### src/rtl/mul_share_arb.sv
// Arbiter sharing one external 16x16 (mod 2^16) multiplier core among NREQ requesters.
// Define MUL_SHARE_FIXED_PRIO_EN for fixed lowest-index priority; default is round-robin.
module mul_share_arb #(
  parameter int NREQ = 4,
  parameter int ID_W = 2,
  parameter int LAT  = 2
) (
  input  logic               clk,
  input  logic               rst_n,
  input  logic [NREQ-1:0]    req_valid,
  output logic [NREQ-1:0]    req_ready,
  input  logic [16*NREQ-1:0] req_a,
  input  logic [16*NREQ-1:0] req_b,
  output logic               rsp_valid,
  input  logic               rsp_ready,
  output logic [15:0]        rsp_data,
  output logic [ID_W-1:0]    rsp_id,
  output logic               busy,
  output logic [15:0]        mul_i1,
  output logic [15:0]        mul_i2,
  input  logic [15:0]        mul_o
);

  typedef enum logic [1:0] {IDLE, CALC, RESP} state_t;

  localparam logic [3:0] LAST = 4'(LAT - 1);

  state_t          state_q, state_d;
  logic [3:0]      cnt_q, cnt_d;
  logic [ID_W-1:0] id_q, id_d;
  logic [ID_W-1:0] rsp_id_q, rsp_id_d;
  logic [15:0]     rsp_data_q, rsp_data_d;
  logic [15:0]     mul_i1_q, mul_i1_d;
  logic [15:0]     mul_i2_q, mul_i2_d;
  logic            rsp_valid_q, rsp_valid_d;

  logic            grant_vld;
  logic [ID_W-1:0] grant_id;
  logic [15:0]     a_arr [NREQ];
  logic [15:0]     b_arr [NREQ];

  for (genvar g = 0; g < NREQ; g++) begin : g_unpack
    assign a_arr[g] = req_a[16*g +: 16];
    assign b_arr[g] = req_b[16*g +: 16];
  end

`ifdef MUL_SHARE_FIXED_PRIO_EN
  // Descending scan: the last hit, i.e. the lowest valid index, wins.
  always_comb begin
    grant_vld = 1'b0;
    grant_id  = '0;
    for (int i = NREQ - 1; i >= 0; i--) begin
      if (req_valid[ID_W'(i)]) begin
        grant_vld = 1'b1;
        grant_id  = ID_W'(i);
      end
    end
  end
`else
  logic [ID_W-1:0] rr_ptr_q, rr_ptr_d;

  // Descending offset scan from rr_ptr: the smallest offset that is valid wins.
  always_comb begin
    logic [ID_W-1:0] idx;
    grant_vld = 1'b0;
    grant_id  = '0;
    idx       = '0;
    for (int i = NREQ - 1; i >= 0; i--) begin
      idx = ID_W'((int'(rr_ptr_q) + i) % NREQ);
      if (req_valid[idx]) begin
        grant_vld = 1'b1;
        grant_id  = idx;
      end
    end
  end

  always_comb begin
    rr_ptr_d = rr_ptr_q;
    if (state_q == IDLE && grant_vld) begin
      rr_ptr_d = ID_W'((int'(grant_id) + 1) % NREQ);
    end
  end

  always_ff @(posedge clk or negedge rst_n) begin
    if (!rst_n) rr_ptr_q <= '0;
    else        rr_ptr_q <= rr_ptr_d;
  end
`endif

  // rst_n gates the grant so no requester sees ready while reset is asserted.
  always_comb begin
    req_ready = '0;
    if (rst_n && state_q == IDLE && grant_vld) begin
      req_ready[grant_id] = 1'b1;
    end
  end

  // NOTE: every _d is first defaulted to its _q so no path through the case leaves a latch.
  always_comb begin
    state_d     = state_q;
    cnt_d       = cnt_q;
    id_d        = id_q;
    rsp_id_d    = rsp_id_q;
    rsp_data_d  = rsp_data_q;
    mul_i1_d    = mul_i1_q;
    mul_i2_d    = mul_i2_q;
    rsp_valid_d = rsp_valid_q;
    case (state_q)
      IDLE: begin
        if (grant_vld) begin
          mul_i1_d = a_arr[grant_id];
          mul_i2_d = b_arr[grant_id];
          id_d     = grant_id;
          cnt_d    = '0;
          state_d  = CALC;
        end
      end
      CALC: begin
        cnt_d = cnt_q + 4'd1;
        if (cnt_q == LAST) begin
          rsp_data_d  = mul_o;
          rsp_id_d    = id_q;
          rsp_valid_d = 1'b1;
          state_d     = RESP;
        end
      end
      RESP: begin
        if (rsp_ready) begin
          rsp_valid_d = 1'b0;
          state_d     = IDLE;
        end
      end
      default: state_d = IDLE;
    endcase
  end

  // NOTE: sequential state uses non-blocking assignments so all flops update from pre-edge values.
  always_ff @(posedge clk or negedge rst_n) begin
    if (!rst_n) begin
      state_q     <= IDLE;
      cnt_q       <= '0;
      id_q        <= '0;
      rsp_id_q    <= '0;
      rsp_data_q  <= '0;
      mul_i1_q    <= '0;
      mul_i2_q    <= '0;
      rsp_valid_q <= 1'b0;
    end else begin
      state_q     <= state_d;
      cnt_q       <= cnt_d;
      id_q        <= id_d;
      rsp_id_q    <= rsp_id_d;
      rsp_data_q  <= rsp_data_d;
      mul_i1_q    <= mul_i1_d;
      mul_i2_q    <= mul_i2_d;
      rsp_valid_q <= rsp_valid_d;
    end
  end

  assign rsp_valid = rsp_valid_q;
  assign rsp_data  = rsp_data_q;
  assign rsp_id    = rsp_id_q;
  assign mul_i1    = mul_i1_q;
  assign mul_i2    = mul_i2_q;
  assign busy      = (state_q != IDLE);

endmodule

### config.mk
export PLATFORM = ihp-sg13g2
export DESIGN_NAME = mul_share_arb
export DESIGN_NICKNAME = d
export VERILOG_FILES = /design/src/rtl/mul_share_arb.sv
export SDC_FILE = /design/constraint.sdc
export NUM_CORES = 1
export LEC_CHECK = 0
export BUFFER_PORTS_ARGS = -buffer_cell sg13g2_buf_2
export CAP_MARGIN = 0
export CORE_ASPECT_RATIO = 0.7
export CORE_MARGIN = 22
export CORE_UTILIZATION = 49
export DETAILED_ROUTE_END_ITERATION = 16
export PLACE_DENSITY = 0.81
export SLEW_MARGIN = 5
export SYNTH_ARGS = -nofsm -noshare
export SYNTH_HDL_FRONTEND = slang
export SYNTH_SLANG_ARGS = --single-unit
### constraint.sdc
create_clock -name clk -period 1.3 [get_ports clk]
set_input_delay 0.065 -clock clk [delete_from_list [all_inputs] [get_ports clk]]
set_output_delay 0.065 -clock clk [all_outputs]
set_load 0.005 [all_outputs]
### ihp-sg13g2_excerpts/config.mk
# Some lines of ihp-sg13g2/config.mk
# The design's config.mk overrides what is set with ?=.
export DONT_USE_CELLS += \
sg13g2_lgcp_1 \
sg13g2_sighold \
sg13g2_slgcp_1 \
sg13g2_dfrbp_2
export IO_PLACER_V ?= Metal2
export IO_PLACER_H ?= Metal3
export CORE_MARGIN ?= 17.5
export PLACE_DENSITY ?= 0.65
export MIN_ROUTING_LAYER    ?= Metal2
export MAX_ROUTING_LAYER    ?= Metal5
### ihp-sg13g2_excerpts/tech.lef
# Some lines of ihp-sg13g2/lef/sg13g2_tech.lef
LAYER Metal1
  TYPE ROUTING ;
  DIRECTION HORIZONTAL ;
  PITCH 0.42 ;
  WIDTH 0.16 ;
END Metal1
LAYER Metal2
  TYPE ROUTING ;
  DIRECTION VERTICAL ;
  PITCH 0.48 ;
  WIDTH 0.20 ;
END Metal2
LAYER Metal3
  TYPE ROUTING ;
  DIRECTION HORIZONTAL ;
  PITCH 0.42 ;
  WIDTH 0.20 ;
END Metal3
LAYER Metal4
  TYPE ROUTING ;
  DIRECTION VERTICAL ;
  PITCH 0.48 ;
  WIDTH 0.20 ;
END Metal4
LAYER Metal5
  TYPE ROUTING ;
  DIRECTION HORIZONTAL ;
  PITCH 0.42 ;
  WIDTH 0.20 ;
END Metal5
# Some lines of ihp-sg13g2/lef/sg13g2_stdcell.lef
SITE CoreSite
  CLASS CORE ;
  SIZE 0.48 BY 3.78 ;
END CoreSite
### ihp-sg13g2_excerpts/setRC.tcl
# Some lines of ihp-sg13g2/setRC.tcl
# kohm/um and pF/um, for estimates until the routed wires are extracted.
set_layer_rc -layer Metal2 -resistance 2.53519E-03 -capacitance 1.69121E-04
set_layer_rc -layer Metal3 -resistance 1.54329E-03 -capacitance 1.82832E-04
set_layer_rc -layer Metal4 -resistance 6.31424E-04 -capacitance 1.66454E-04
set_layer_rc -layer Metal5 -resistance 6.84051E-04 -capacitance 8.57431E-05
set_wire_rc -signal -resistance 2.07259E-03 -capacitance 1.73072E-04
set_wire_rc -clock -resistance 2.48603E-03 -capacitance 1.44812E-04
### ihp-sg13g2_excerpts/cells.lib
/* Parts of the Liberty data used for synthesis and timing (excerpt, values as in the source).
   Cells: for some kinds of gate, the type with the most instances after synthesis (run 1). It also
   covers part of the worst setup path after layout (run 1). Some of that path's arcs have their
   delay table, in full. Further tables are examples, with their first few index points only. Other
   cells, attributes and tables are omitted. */
/* ihp-sg13g2/lib/sg13g2_stdcell_typ_1p20V_25C.lib */
library (sg13g2_stdcell_typ_1p20V_25C) {
  delay_model : table_lookup;
  capacitive_load_unit (1,pf);
  leakage_power_unit : "1pW";
  time_unit : "1ns";
  voltage_unit : "1V";
  nom_temperature : 25;
  nom_voltage : 1.2;
  operating_conditions (sg13g2_stdcell_typ_1p20V_25C) {
    process : 1;
    temperature : 25;
    voltage : 1.2;
  }
  power_lut_template (POWER_7x7ds1) {
    variable_1 : input_transition_time;
    variable_2 : total_output_net_capacitance;
  }
  lu_table_template (TIMING_DELAY_7x7ds1) {
    variable_1 : input_net_transition;
    variable_2 : total_output_net_capacitance;
  }
  power_lut_template (passive_POWER_7x1ds1) {
    variable_1 : input_transition_time;
  }
  cell (sg13g2_a21oi_1) {
    area : 9.072;
    cell_leakage_power : 114.477;
    pin (Y) {
      direction : "output";
      function : "!((A1*A2)+B1)";
    }
    pin (A1) {
      direction : "input";
      capacitance : 0.00301392;
    }
    pin (A2) {
      direction : "input";
      capacitance : 0.00304949;
    }
    pin (B1) {
      direction : "input";
      capacitance : 0.00287829;
    }
  }
  cell (sg13g2_buf_2) {
    area : 9.072;
    pin (X) {
      direction : "output";
      function : "A";
      timing () {
        related_pin : "A";
        timing_sense : positive_unate;
        timing_type : combinational;
        cell_rise (TIMING_DELAY_7x7ds1) {
          index_1 ("0.0186, 0.0966, 0.174, 0.3294, 0.6408, 1.263, 2.5074");
          index_2 ("0.001, 0.0468, 0.078, 0.1296, 0.216, 0.36, 0.6");
          values ( \
            "0.0560683, 0.126202, 0.169967, 0.241918, 0.362315, 0.562233, 0.895548", \
            "0.0935084, 0.164723, 0.20844, 0.280341, 0.400506, 0.601202, 0.934418", \
            "0.117733, 0.190429, 0.234213, 0.306203, 0.42641, 0.626761, 0.960431", \
            "0.152792, 0.229717, 0.272788, 0.344359, 0.46425, 0.664215, 0.997503", \
            "0.200937, 0.287749, 0.330368, 0.401223, 0.520785, 0.719891, 1.05289", \
            "0.26609, 0.368462, 0.411913, 0.48229, 0.601108, 0.800279, 1.13212", \
            "0.354724, 0.48041, 0.528316, 0.600564, 0.719995, 0.917843, 1.24889" \
          );
        }
      }
    }
    pin (A) {
      direction : "input";
      capacitance : 0.00261926;
    }
  }
  cell (sg13g2_dfrbpq_1) {
    area : 48.9888;
    cell_leakage_power : 510.516;
    pin (Q) {
      direction : "output";
      function : "IQ";
    }
    pin (CLK) {
      direction : "input";
      capacitance : 0.00276968;
      internal_power () {
        rise_power (passive_POWER_7x1ds1) {
          index_1 ("0.0186, 0.0966");
          values ( \
            "0.0110468, 0.0106605" \
          );
        }
      }
    }
    pin (D) {
      direction : "input";
      capacitance : 0.00141962;
    }
    pin (RESET_B) {
      direction : "input";
      capacitance : 0.00508666;
    }
    ff (IQ,IQN) {
      clear : "RESET_B'";
      clocked_on : "CLK";
      next_state : "D";
    }
  }
  cell (sg13g2_inv_1) {
    area : 5.4432;
    cell_leakage_power : 63.0032;
    pin (Y) {
      direction : "output";
      function : "!(A)";
      internal_power () {
        related_pin : "A";
        rise_power (POWER_7x7ds1) {
          index_1 ("0.0186, 0.0966, 0.174");
          index_2 ("0.001, 0.0234, 0.039");
          values ( \
            "0.00151837, 0.00195253, 0.00194656", \
            "0.00151792, 0.00171085, 0.00178751", \
            "0.0017014, 0.00165515, 0.00170146" \
          );
        }
      }
    }
    pin (A) {
      direction : "input";
      capacitance : 0.00286745;
    }
  }
  cell (sg13g2_nand2b_1) {
    area : 9.072;
    pin (Y) {
      direction : "output";
      function : "!(!A_N*B)";
      timing () {
        related_pin : "A_N";
        timing_sense : positive_unate;
        timing_type : combinational;
        cell_fall (TIMING_DELAY_7x7ds1) {
          index_1 ("0.0186, 0.0966, 0.174, 0.3294, 0.6408, 1.263, 2.5074");
          index_2 ("0.001, 0.0234, 0.039, 0.0648, 0.108, 0.18, 0.3");
          values ( \
            "0.0626503, 0.158686, 0.222765, 0.32854, 0.505194, 0.799829, 1.29049", \
            "0.0948581, 0.191487, 0.25572, 0.361616, 0.538731, 0.83314, 1.32399", \
            "0.11484, 0.211766, 0.276001, 0.381948, 0.558875, 0.853438, 1.34449", \
            "0.142651, 0.240671, 0.305152, 0.411212, 0.588038, 0.882696, 1.37386", \
            "0.179495, 0.280579, 0.34457, 0.450354, 0.627321, 0.922105, 1.41301", \
            "0.224471, 0.333789, 0.397423, 0.502937, 0.67897, 0.973889, 1.46451", \
            "0.27708, 0.403655, 0.467955, 0.573956, 0.750569, 1.04411, 1.53455" \
          );
        }
      }
    }
    pin (A_N) {
      direction : "input";
      capacitance : 0.00224218;
    }
    pin (B) {
      direction : "input";
      capacitance : 0.00302537;
    }
  }
  cell (sg13g2_nor2_2) {
    area : 10.8864;
    pin (Y) {
      direction : "output";
      function : "!(A+B)";
      timing () {
        related_pin : "B";
        timing_sense : negative_unate;
        timing_type : combinational;
        cell_rise (TIMING_DELAY_7x7ds1) {
          index_1 ("0.0186, 0.0966, 0.174, 0.3294, 0.6408, 1.263, 2.5074");
          index_2 ("0.001, 0.0234, 0.039, 0.0648, 0.108, 0.18, 0.3");
          values ( \
            "0.0310609, 0.0993172, 0.144975, 0.219761, 0.344584, 0.552478, 0.899323", \
            "0.0515849, 0.133242, 0.179925, 0.255235, 0.380412, 0.588677, 0.935714", \
            "0.062146, 0.161613, 0.212425, 0.289809, 0.415365, 0.623506, 0.970105", \
            "0.0767924, 0.204997, 0.266687, 0.354271, 0.486423, 0.696637, 1.04305", \
            "0.0960221, 0.26652, 0.346924, 0.456857, 0.612191, 0.839146, 1.19266", \
            "0.121341, 0.34647, 0.454533, 0.599503, 0.797765, 1.07213, 1.46405", \
            "0.153764, 0.45101, 0.594452, 0.790402, 1.05603, 1.41106, 1.90204" \
          );
        }
      }
    }
    pin (A) {
      direction : "input";
      capacitance : 0.00580332;
    }
    pin (B) {
      direction : "input";
      capacitance : 0.00560432;
    }
  }
  cell (sg13g2_o21ai_1) {
    area : 9.072;
    cell_leakage_power : 126.64;
    pin (Y) {
      direction : "output";
      function : "!((A1+A2)*B1)";
    }
    pin (A1) {
      direction : "input";
      capacitance : 0.00337155;
    }
    pin (A2) {
      direction : "input";
      capacitance : 0.0033406;
    }
    pin (B1) {
      direction : "input";
      capacitance : 0.00320963;
    }
  }
}
The excerpt's cells in the synthesized netlist (run 1)
{"cell_type": "inv_1", "count": 83, "total_area_um2": 451.8}
{"cell_type": "dfrbpq_1", "count": 61, "total_area_um2": 2988.3}
{"cell_type": "o21ai_1", "count": 42, "total_area_um2": 381.0}
{"cell_type": "a21oi_1", "count": 38, "total_area_um2": 344.7}
{"cell_type": "buf_2", "count": 13, "total_area_um2": 117.9}
{"cell_type": "nand2b_1", "count": 5, "total_area_um2": 45.4}
{"cell_type": "other types (22)", "count": 206, "total_area_um2": 2872.7}
{"cell_type": "all cells", "count": 448, "total_area_um2": 7201.9}

Worst setup path after layout (run 1), arc by arc
Loads are pin plus wire capacitance. Wire resistance can move a delay away from a plain table lookup.
{"block": "layout_launch", "kind": "register to output", "launch_clk_at_ns": 0.2832}
{"cell_type": "dfrbpq_2", "pins": "CLK -> Q", "edge_in_out": "rise -> fall", "input_wire_delay_ns": 0.0000, "input_transition_ns": 0.0268, "fanout": 8, "output_load_pF": 0.0344, "cell_delay_ns": 0.2161}
{"cell_type": "nand2b_1", "pins": "A_N -> Y", "edge_in_out": "fall -> fall", "input_wire_delay_ns": 0.0002, "input_transition_ns": 0.0652, "fanout": 2, "output_load_pF": 0.0219, "cell_delay_ns": 0.1715}
{"cell_type": "nor2_2", "pins": "B -> Y", "edge_in_out": "fall -> rise", "input_wire_delay_ns": 0.0001, "input_transition_ns": 0.1435, "fanout": 2, "output_load_pF": 0.0162, "cell_delay_ns": 0.1206}
{"cell_type": "or3_1", "pins": "A -> X", "edge_in_out": "rise -> rise", "input_wire_delay_ns": 0.0002, "input_transition_ns": 0.1014, "fanout": 2, "output_load_pF": 0.0174, "cell_delay_ns": 0.1568}
{"cell_type": "buf_8", "pins": "A -> X", "edge_in_out": "rise -> rise", "input_wire_delay_ns": 0.0002, "input_transition_ns": 0.0801, "fanout": 3, "output_load_pF": 0.0221, "cell_delay_ns": 0.0940}
{"cell_type": "and4_1", "pins": "D -> X", "edge_in_out": "rise -> rise", "input_wire_delay_ns": 0.0002, "input_transition_ns": 0.0269, "fanout": 1, "output_load_pF": 0.0052, "cell_delay_ns": 0.1582}
{"cell_type": "buf_2", "pins": "A -> X", "edge_in_out": "rise -> rise", "input_wire_delay_ns": 0.0001, "input_transition_ns": 0.0481, "fanout": 1, "output_load_pF": 0.0098, "cell_delay_ns": 0.0837}
{"block": "layout_path_end", "t_arrival_ns": 1.2853, "required_time_ns": 1.2350, "path_slack_ns": -0.0503}

==> impl_metrics.tcl, run 1 <==
set metrics [dict create \
    area_growth_pct 47.1 \
    r2r_start "rr_ptr_q[0]" \
    whs_ps 16.1 \
    power.density_mw_per_mm2 1030 \
    cp.required_ps 1240 \
    post-route-min-period_ps 1350 \
    rrSetupSlack_ps 0 \
    hold_depth 3 \
    status "complete, but fails checks" \
    slew_headroom_pct 90.3 \
    synthTopCellsByCount "inv_1, dfrbpq_1, o21ai_1" \
    worstMarginPinSlew_ps 244 \
    synth_cells 448 \
    synth_fp_nets 599 \
    syn_area_per_cell_um2 16.1 \
    clkTransAtPathRegs_ps 30 \
    synth-seq-cells 61 \
    die_h_um 145 \
    worstSetupEndpointType "primary output" \
    wl_um 23200 \
    num_rows 26 \
    peakVddDrop_uv 9660 \
    synth_most_common_cell "inv_1" \
    synth_top_area_cell "dfrbpq_1" \
    antenna_found_initial 0 \
    clk-insertion-delay-late_ps 290 \
    grt_pass1_vias 4569 \
    hold_viol 0 \
    fin_nets 905 \
    reg2reg_to "mul_i2[4]" \
    netlist-cell-type-count 28 \
    hold_end "mul_i2[13]" \
    drt-initial-drc-count 336 \
    nFillCells 617 \
    setup.worst_path.class "reg -> out" \
    fin_crit_sh_pct 104 \
    grt_start_max_net_pins 17 \
    wl_metal2_um 11800 \
    cp_max_fo 8 \
    n_antenna_cell 0 \
    root_buffer "buf_8" \
    metal4_length_um 1160 \
    gr-total-overflow 0 \
    dr.pass1.iters 4 \
    core_mm2 0.0142 \
    ys_warn_count 1 \
    netlist_top_cells_area "dfrbpq_1, a221oi_1, inv_1" \
    place.port_buffers 206 \
    cts_buffers 17 \
    dp_hpwl_um 18300 \
    start_util_pct 50.7 \
    setup_ws_ps -50.3 \
    synth_area_mm2 0.00720 \
    viasPerCell 6.15 \
    worstPathArrival_ps 1290 \
    slew_viol_final 0 \
    gp_congestion 0.626 \
    cts_tree "built" \
    seq_area_frac_synth_pct 41.5 \
    grt_first_pass_wirelength_um 33100 \
    synth_top_cell_area_share_pct 41.5 \
    drive_gt1_share_pct 39.5 \
    vias 4640 \
    synth_ff_type "dfrbpq_1" \
    finClkSkew_ps 5.90 \
    crit_path_start_kind "register" \
    grt_usage_pct 10.7 \
    violations "max-fanout violations, negative setup slack" \
    r2r_cells 8 \
    drc_errors 0 \
    rsz0062_at_grt "true" \
    htree_levels 4 \
    ios 207 \
    wl_metal3_um 10300 \
    p_leak_nw 330 \
    cts_sinks 61 \
    hp-start "req_b[61]" \
    dieArea_mm2 0.0275 \
    hp-class "in -> reg" \
    drv_fanout 1 \
    tap_cells 0 \
    setup_viol 3 \
    die_width_um 189 \
    final_util_pct 74.6 \
    clk_path_buf_depth 2 \
    max_clock_freq_ghz 0.741 \
    ant_nets 0 \
    drv_cap 0 \
    wl_per_cell_um 30.8 \
]
critical path: stages (launching register included):
cell	delay, ps
dfrbpq_2	220
nand2b_1	170
nor2_2	120
or3_1	160
buf_8	90
and4_1	160
buf_2	80
stage by stage:
step	cell area, um2	worst slack, ps	instances	total power, mW	TNS [ps]
after floorplan	7200	223	448	6.59	0
after global placement	9100	55.7	694	7.70	0
after detailed placement	9100	-14.7	694	7.90	-28.3
after CTS	10400	-12.4	743	10.6	-12.4
after global routing	10600	-91.9	755	11.3	-1290
final	10600	-50.3	755	10.9	-64.2
area by class of cell:
type | instances | area [um2] | area share, %
clock inverter | 3 | 16.3 | 0.154
multi-input combinational | 259 | 3020 | 28.6
inverter | 83 | 454 | 4.28
timing repair buffer | 332 | 3360 | 31.7
clock buffer | 17 | 749 | 7.07
sequential | 61 | 2990 | 28.2
cells by family (layout without fill, tap and decap cells):
family	Yosys count	count (layout)	synth area share, %
multiplexers	18	18	4.53
AND/OR/NAND/NOR	75	75	11.2
buffers and inverters	128	435	17.2
flip-flops	61	61	41.5
AO/OA/AOI/OAI	166	166	25.6
layout by cell type (no fill, tap or decap), types with 6 or more instances in the layout:
| master | Yosys | routed |
|---|---|---|
| a21oi_1 | 38 | 36 |
| a21oi_2 | 15 | 17 |
| a221oi_1 | 33 | 33 |
| a22oi_1 | 34 | 34 |
| and3_1 | 34 | 33 |
| buf_1 | 3 | 58 |
| buf_16 | 4 | 16 |
| buf_2 | 13 | 226 |
| buf_4 | 14 | 8 |
| buf_8 | 11 | 17 |
| dfrbpq_1 | 61 | 59 |
| dlygate4sd3_1 | 0 | 24 |
| inv_1 | 83 | 85 |
| mux2_1 | 18 | 18 |
| nand2_1 | 8 | 6 |
| o21ai_1 | 42 | 42 |
registers in the layout, indices dropped and copies added (netlist names):
register	cells
id_q	2
state_q	2
mul_i2	16
rsp_valid	1
rsp_id	2
rr_ptr_q	2
cnt_q	4
mul_i1	16
rsp_data	16
worst max-delay path by stage:
stage / startpoint / to / slack (ps)
after floorplan: rr_ptr_q[0] / mul_i2[10] / 220
after detailed placement: rr_ptr_q[1] / mul_i2[15] / -10
final: rr_ptr_q[0] / req_ready[0] / -50
after global routing: rr_ptr_q[0] / req_ready[0] / -90
after CTS: rr_ptr_q[1] / req_ready[0] / -10
after global placement: rr_ptr_q[1] / mul_i1[6] / 60
report_power, final:
part / total (mW) / internal, mW / switching [mW]
logic: 4.06 / 2.07 / 2.00
registers: 4.24 / 3.86 / 0.383
clock network: 2.56 / 1.84 / 0.715
layer usage:
layer	up-vias	track usage [%]	part of all wire, %
Metal5	-	0	0.22
Metal4	8	0.390	5.0
Metal1	2237	-	-
Metal3	190	17.0	44
Metal2	2205	26.3	51
what timing repair did:
item | in CTS | in global routing
gates resized for setup | 16 | 26
endpoints found under the hold margin | 21 | 0
setup buffers | 5 | 12
hold buffers | 24 | 0
pin swaps | 3 | 16
endpoints found under the setup margin | 16 | 34
Note: power is estimated with default switching activity, not from simulation.
==> run 2: changes to the inputs <==
--- a/config.mk
+++ b/config.mk
@@ -12,6 +12,7 @@
 export CORE_UTILIZATION = 49
 export DETAILED_ROUTE_END_ITERATION = 16
 export PLACE_DENSITY = 0.81
+export REMOVE_ABC_BUFFERS = 1
 export SLEW_MARGIN = 5
 export SYNTH_ARGS = -nofsm -noshare
 export SYNTH_HDL_FRONTEND = slang
==> run 2 against run 1 <==
  * The run still ends with max-fanout violations, negative setup slack unresolved
  * Largest power group unchanged
  * Core utilization down 0.31 points
  * Die area unchanged
  * Maximum frequency grew 2.6%
  * Highest routed layer is now Metal4
  * Clock skew is 1.3 ps lower
  * Critical path depth increased by 1
==> impl_metrics.tcl, run 2 (same netlist as run 1, synthesis figures left out) <==
set metrics [dict create \
    fin_nets 892 \
    dp_cells 687 \
    post-route-min-period_ps 1320 \
    whs_ps 10.8 \
    gr-total-overflow 0 \
    hp-class "in -> reg" \
    multi_input_area_mm2 0.00303 \
    ant_nets 0 \
    violations "max-fanout violations, negative setup slack" \
    wl_um 21100 \
    slew_viol_final 0 \
    power.density_mw_per_mm2 1020 \
    cp_max_fo 8 \
    place.port_buffers 206 \
    seqCellArea_mm2 0.00299 \
    cts_sinks 61 \
    dieArea_mm2 0.0275 \
    max_clock_freq_ghz 0.760 \
    setup.worst_path.class "reg -> out" \
    drc_errors 0 \
    dp_hpwl_um 17000 \
    ios 207 \
    cts_buffers 17 \
    setup_viol 2 \
    tap_cells 0 \
    grt_usage_pct 9.99 \
    core_mm2 0.0142 \
    rsz0062_at_grt "true" \
    p_leak_nw 334 \
    crit_path_start_kind "register" \
    root_buffer "buf_8" \
    drt-initial-drc-count 259 \
    grt_pass1_vias 4416 \
    area_growth_pct 46.4 \
    die_width_um 189 \
    wl_metal3_um 10200 \
    htree_levels 4 \
    worstPathArrival_ps 1250 \
    fin_crit_sh_pct 101 \
    vias 4322 \
    die_h_um 145 \
    cp.required_ps 1240 \
    drv_cap 0 \
    worstMarginPinSlew_ps 231 \
    peakVddDrop_uv 6900 \
    final_common_cell "buf_2" \
    slew_headroom_pct 90.8 \
    n_antenna_cell 0 \
    worstSetupEndpointType "primary output" \
    grt_start_max_net_pins 17 \
    cts_tree "built" \
    drv_fanout 1 \
    finClkSkew_ps 4.55 \
    grt_first_pass_wirelength_um 31100 \
    clk_path_buf_depth 2 \
    dr.pass1.iters 4 \
    gp_congestion 0.629 \
    metal4_length_um 562 \
    nFillCells 595 \
    status "complete, but fails checks" \
    antenna_found_initial 0 \
    wl_metal2_um 10300 \
    final_cells 742 \
    setup_ws_ps -15.6 \
    wl_per_cell_um 28.5 \
    tns_ps -20.3 \
    clk-insertion-delay-late_ps 290 \
    final_cell_mix "buf_2, inv_1, dfrbpq_1" \
    num_rows 26 \
    power.total_mw 10.8 \
    clkTransAtPathRegs_ps 30 \
    start_util_pct 50.7 \
    pre_cts_ws_ps -86.2 \
    drive_gt1_share_pct 40.3 \
    viasPerCell 5.82 \
    hold_viol 0 \
]
==> run 2: area by class of cell <==
| cell class | instances | area share [%] |
|---|---|---|
| inverters | 83 | 4.28 |
| clock inverters | 3 | 0.155 |
| clock buffers | 17 | 7.10 |
| repair buffers | 319 | 31.3 |
| flip-flops and latches | 61 | 28.4 |
| multi-input cells | 259 | 28.8 |
==> run 2: where the power goes <==
group	switching (mW)	internal (mW)	total [mW]
Sequential	0.379	3.86	4.24
Clock	0.688	1.84	2.53
Combinational	1.89	2.10	3.99
==> run 2: critical path: stages (launching register included) <==
cell and delay, ps:
dfrbpq_2 200, buf_2 100, or2_1 120, a21oi_2 90, or3_1 130, buf_8 100
and4_1 150, buf_2 90
==> run 2: what timing repair did <==
| action | 4_1_cts | 5_1_grt |
|---|---|---|
| resized for setup | 22 | 38 |
| pin swaps | 6 | 20 |
| setup buffers | 11 | 3 |
| hold buffers | 21 | 0 |
| endpoints found under the setup margin | 26 | 37 |
| endpoints found under the hold margin | 20 | 0 |
==> run 2: final timing paths <==
check / startpoint / end / cells past startpoint / slack, ps
max: rr_ptr_q[1] / req_ready[0] / 7 / -20
min: req_a[56] / mul_i1[8] / 3 / 10
max reg2reg: rr_ptr_q[1] / mul_i1[6] / 9 / 0
min reg2reg: id_q[0] / id_q[0] / 2 / 290
max in group asynchronous: rst_n / mul_i2[7] / 3 / 840
min in group asynchronous: rst_n / id_q[0] / 2 / 130
==> run 2: per-stage QoR <==
stage	instance area [um2]	utilization, %
floorplan	6420	-
global placement	9000	63.4
detailed placement	9000	63.4
CTS	10300	72.5
global route	10500	74.3
finish	10500	74.3
==> run 2: per-layer routing <==
metal | GRT usage (%) | vias up | share of wire, %
Metal1 | - | 2216 | -
Metal2 | 23.3 | 1997 | 49
Metal3 | 17.2 | 109 | 48
Metal4 | 0.130 | 0 | 2.7
Metal5 | 0 | - | 0
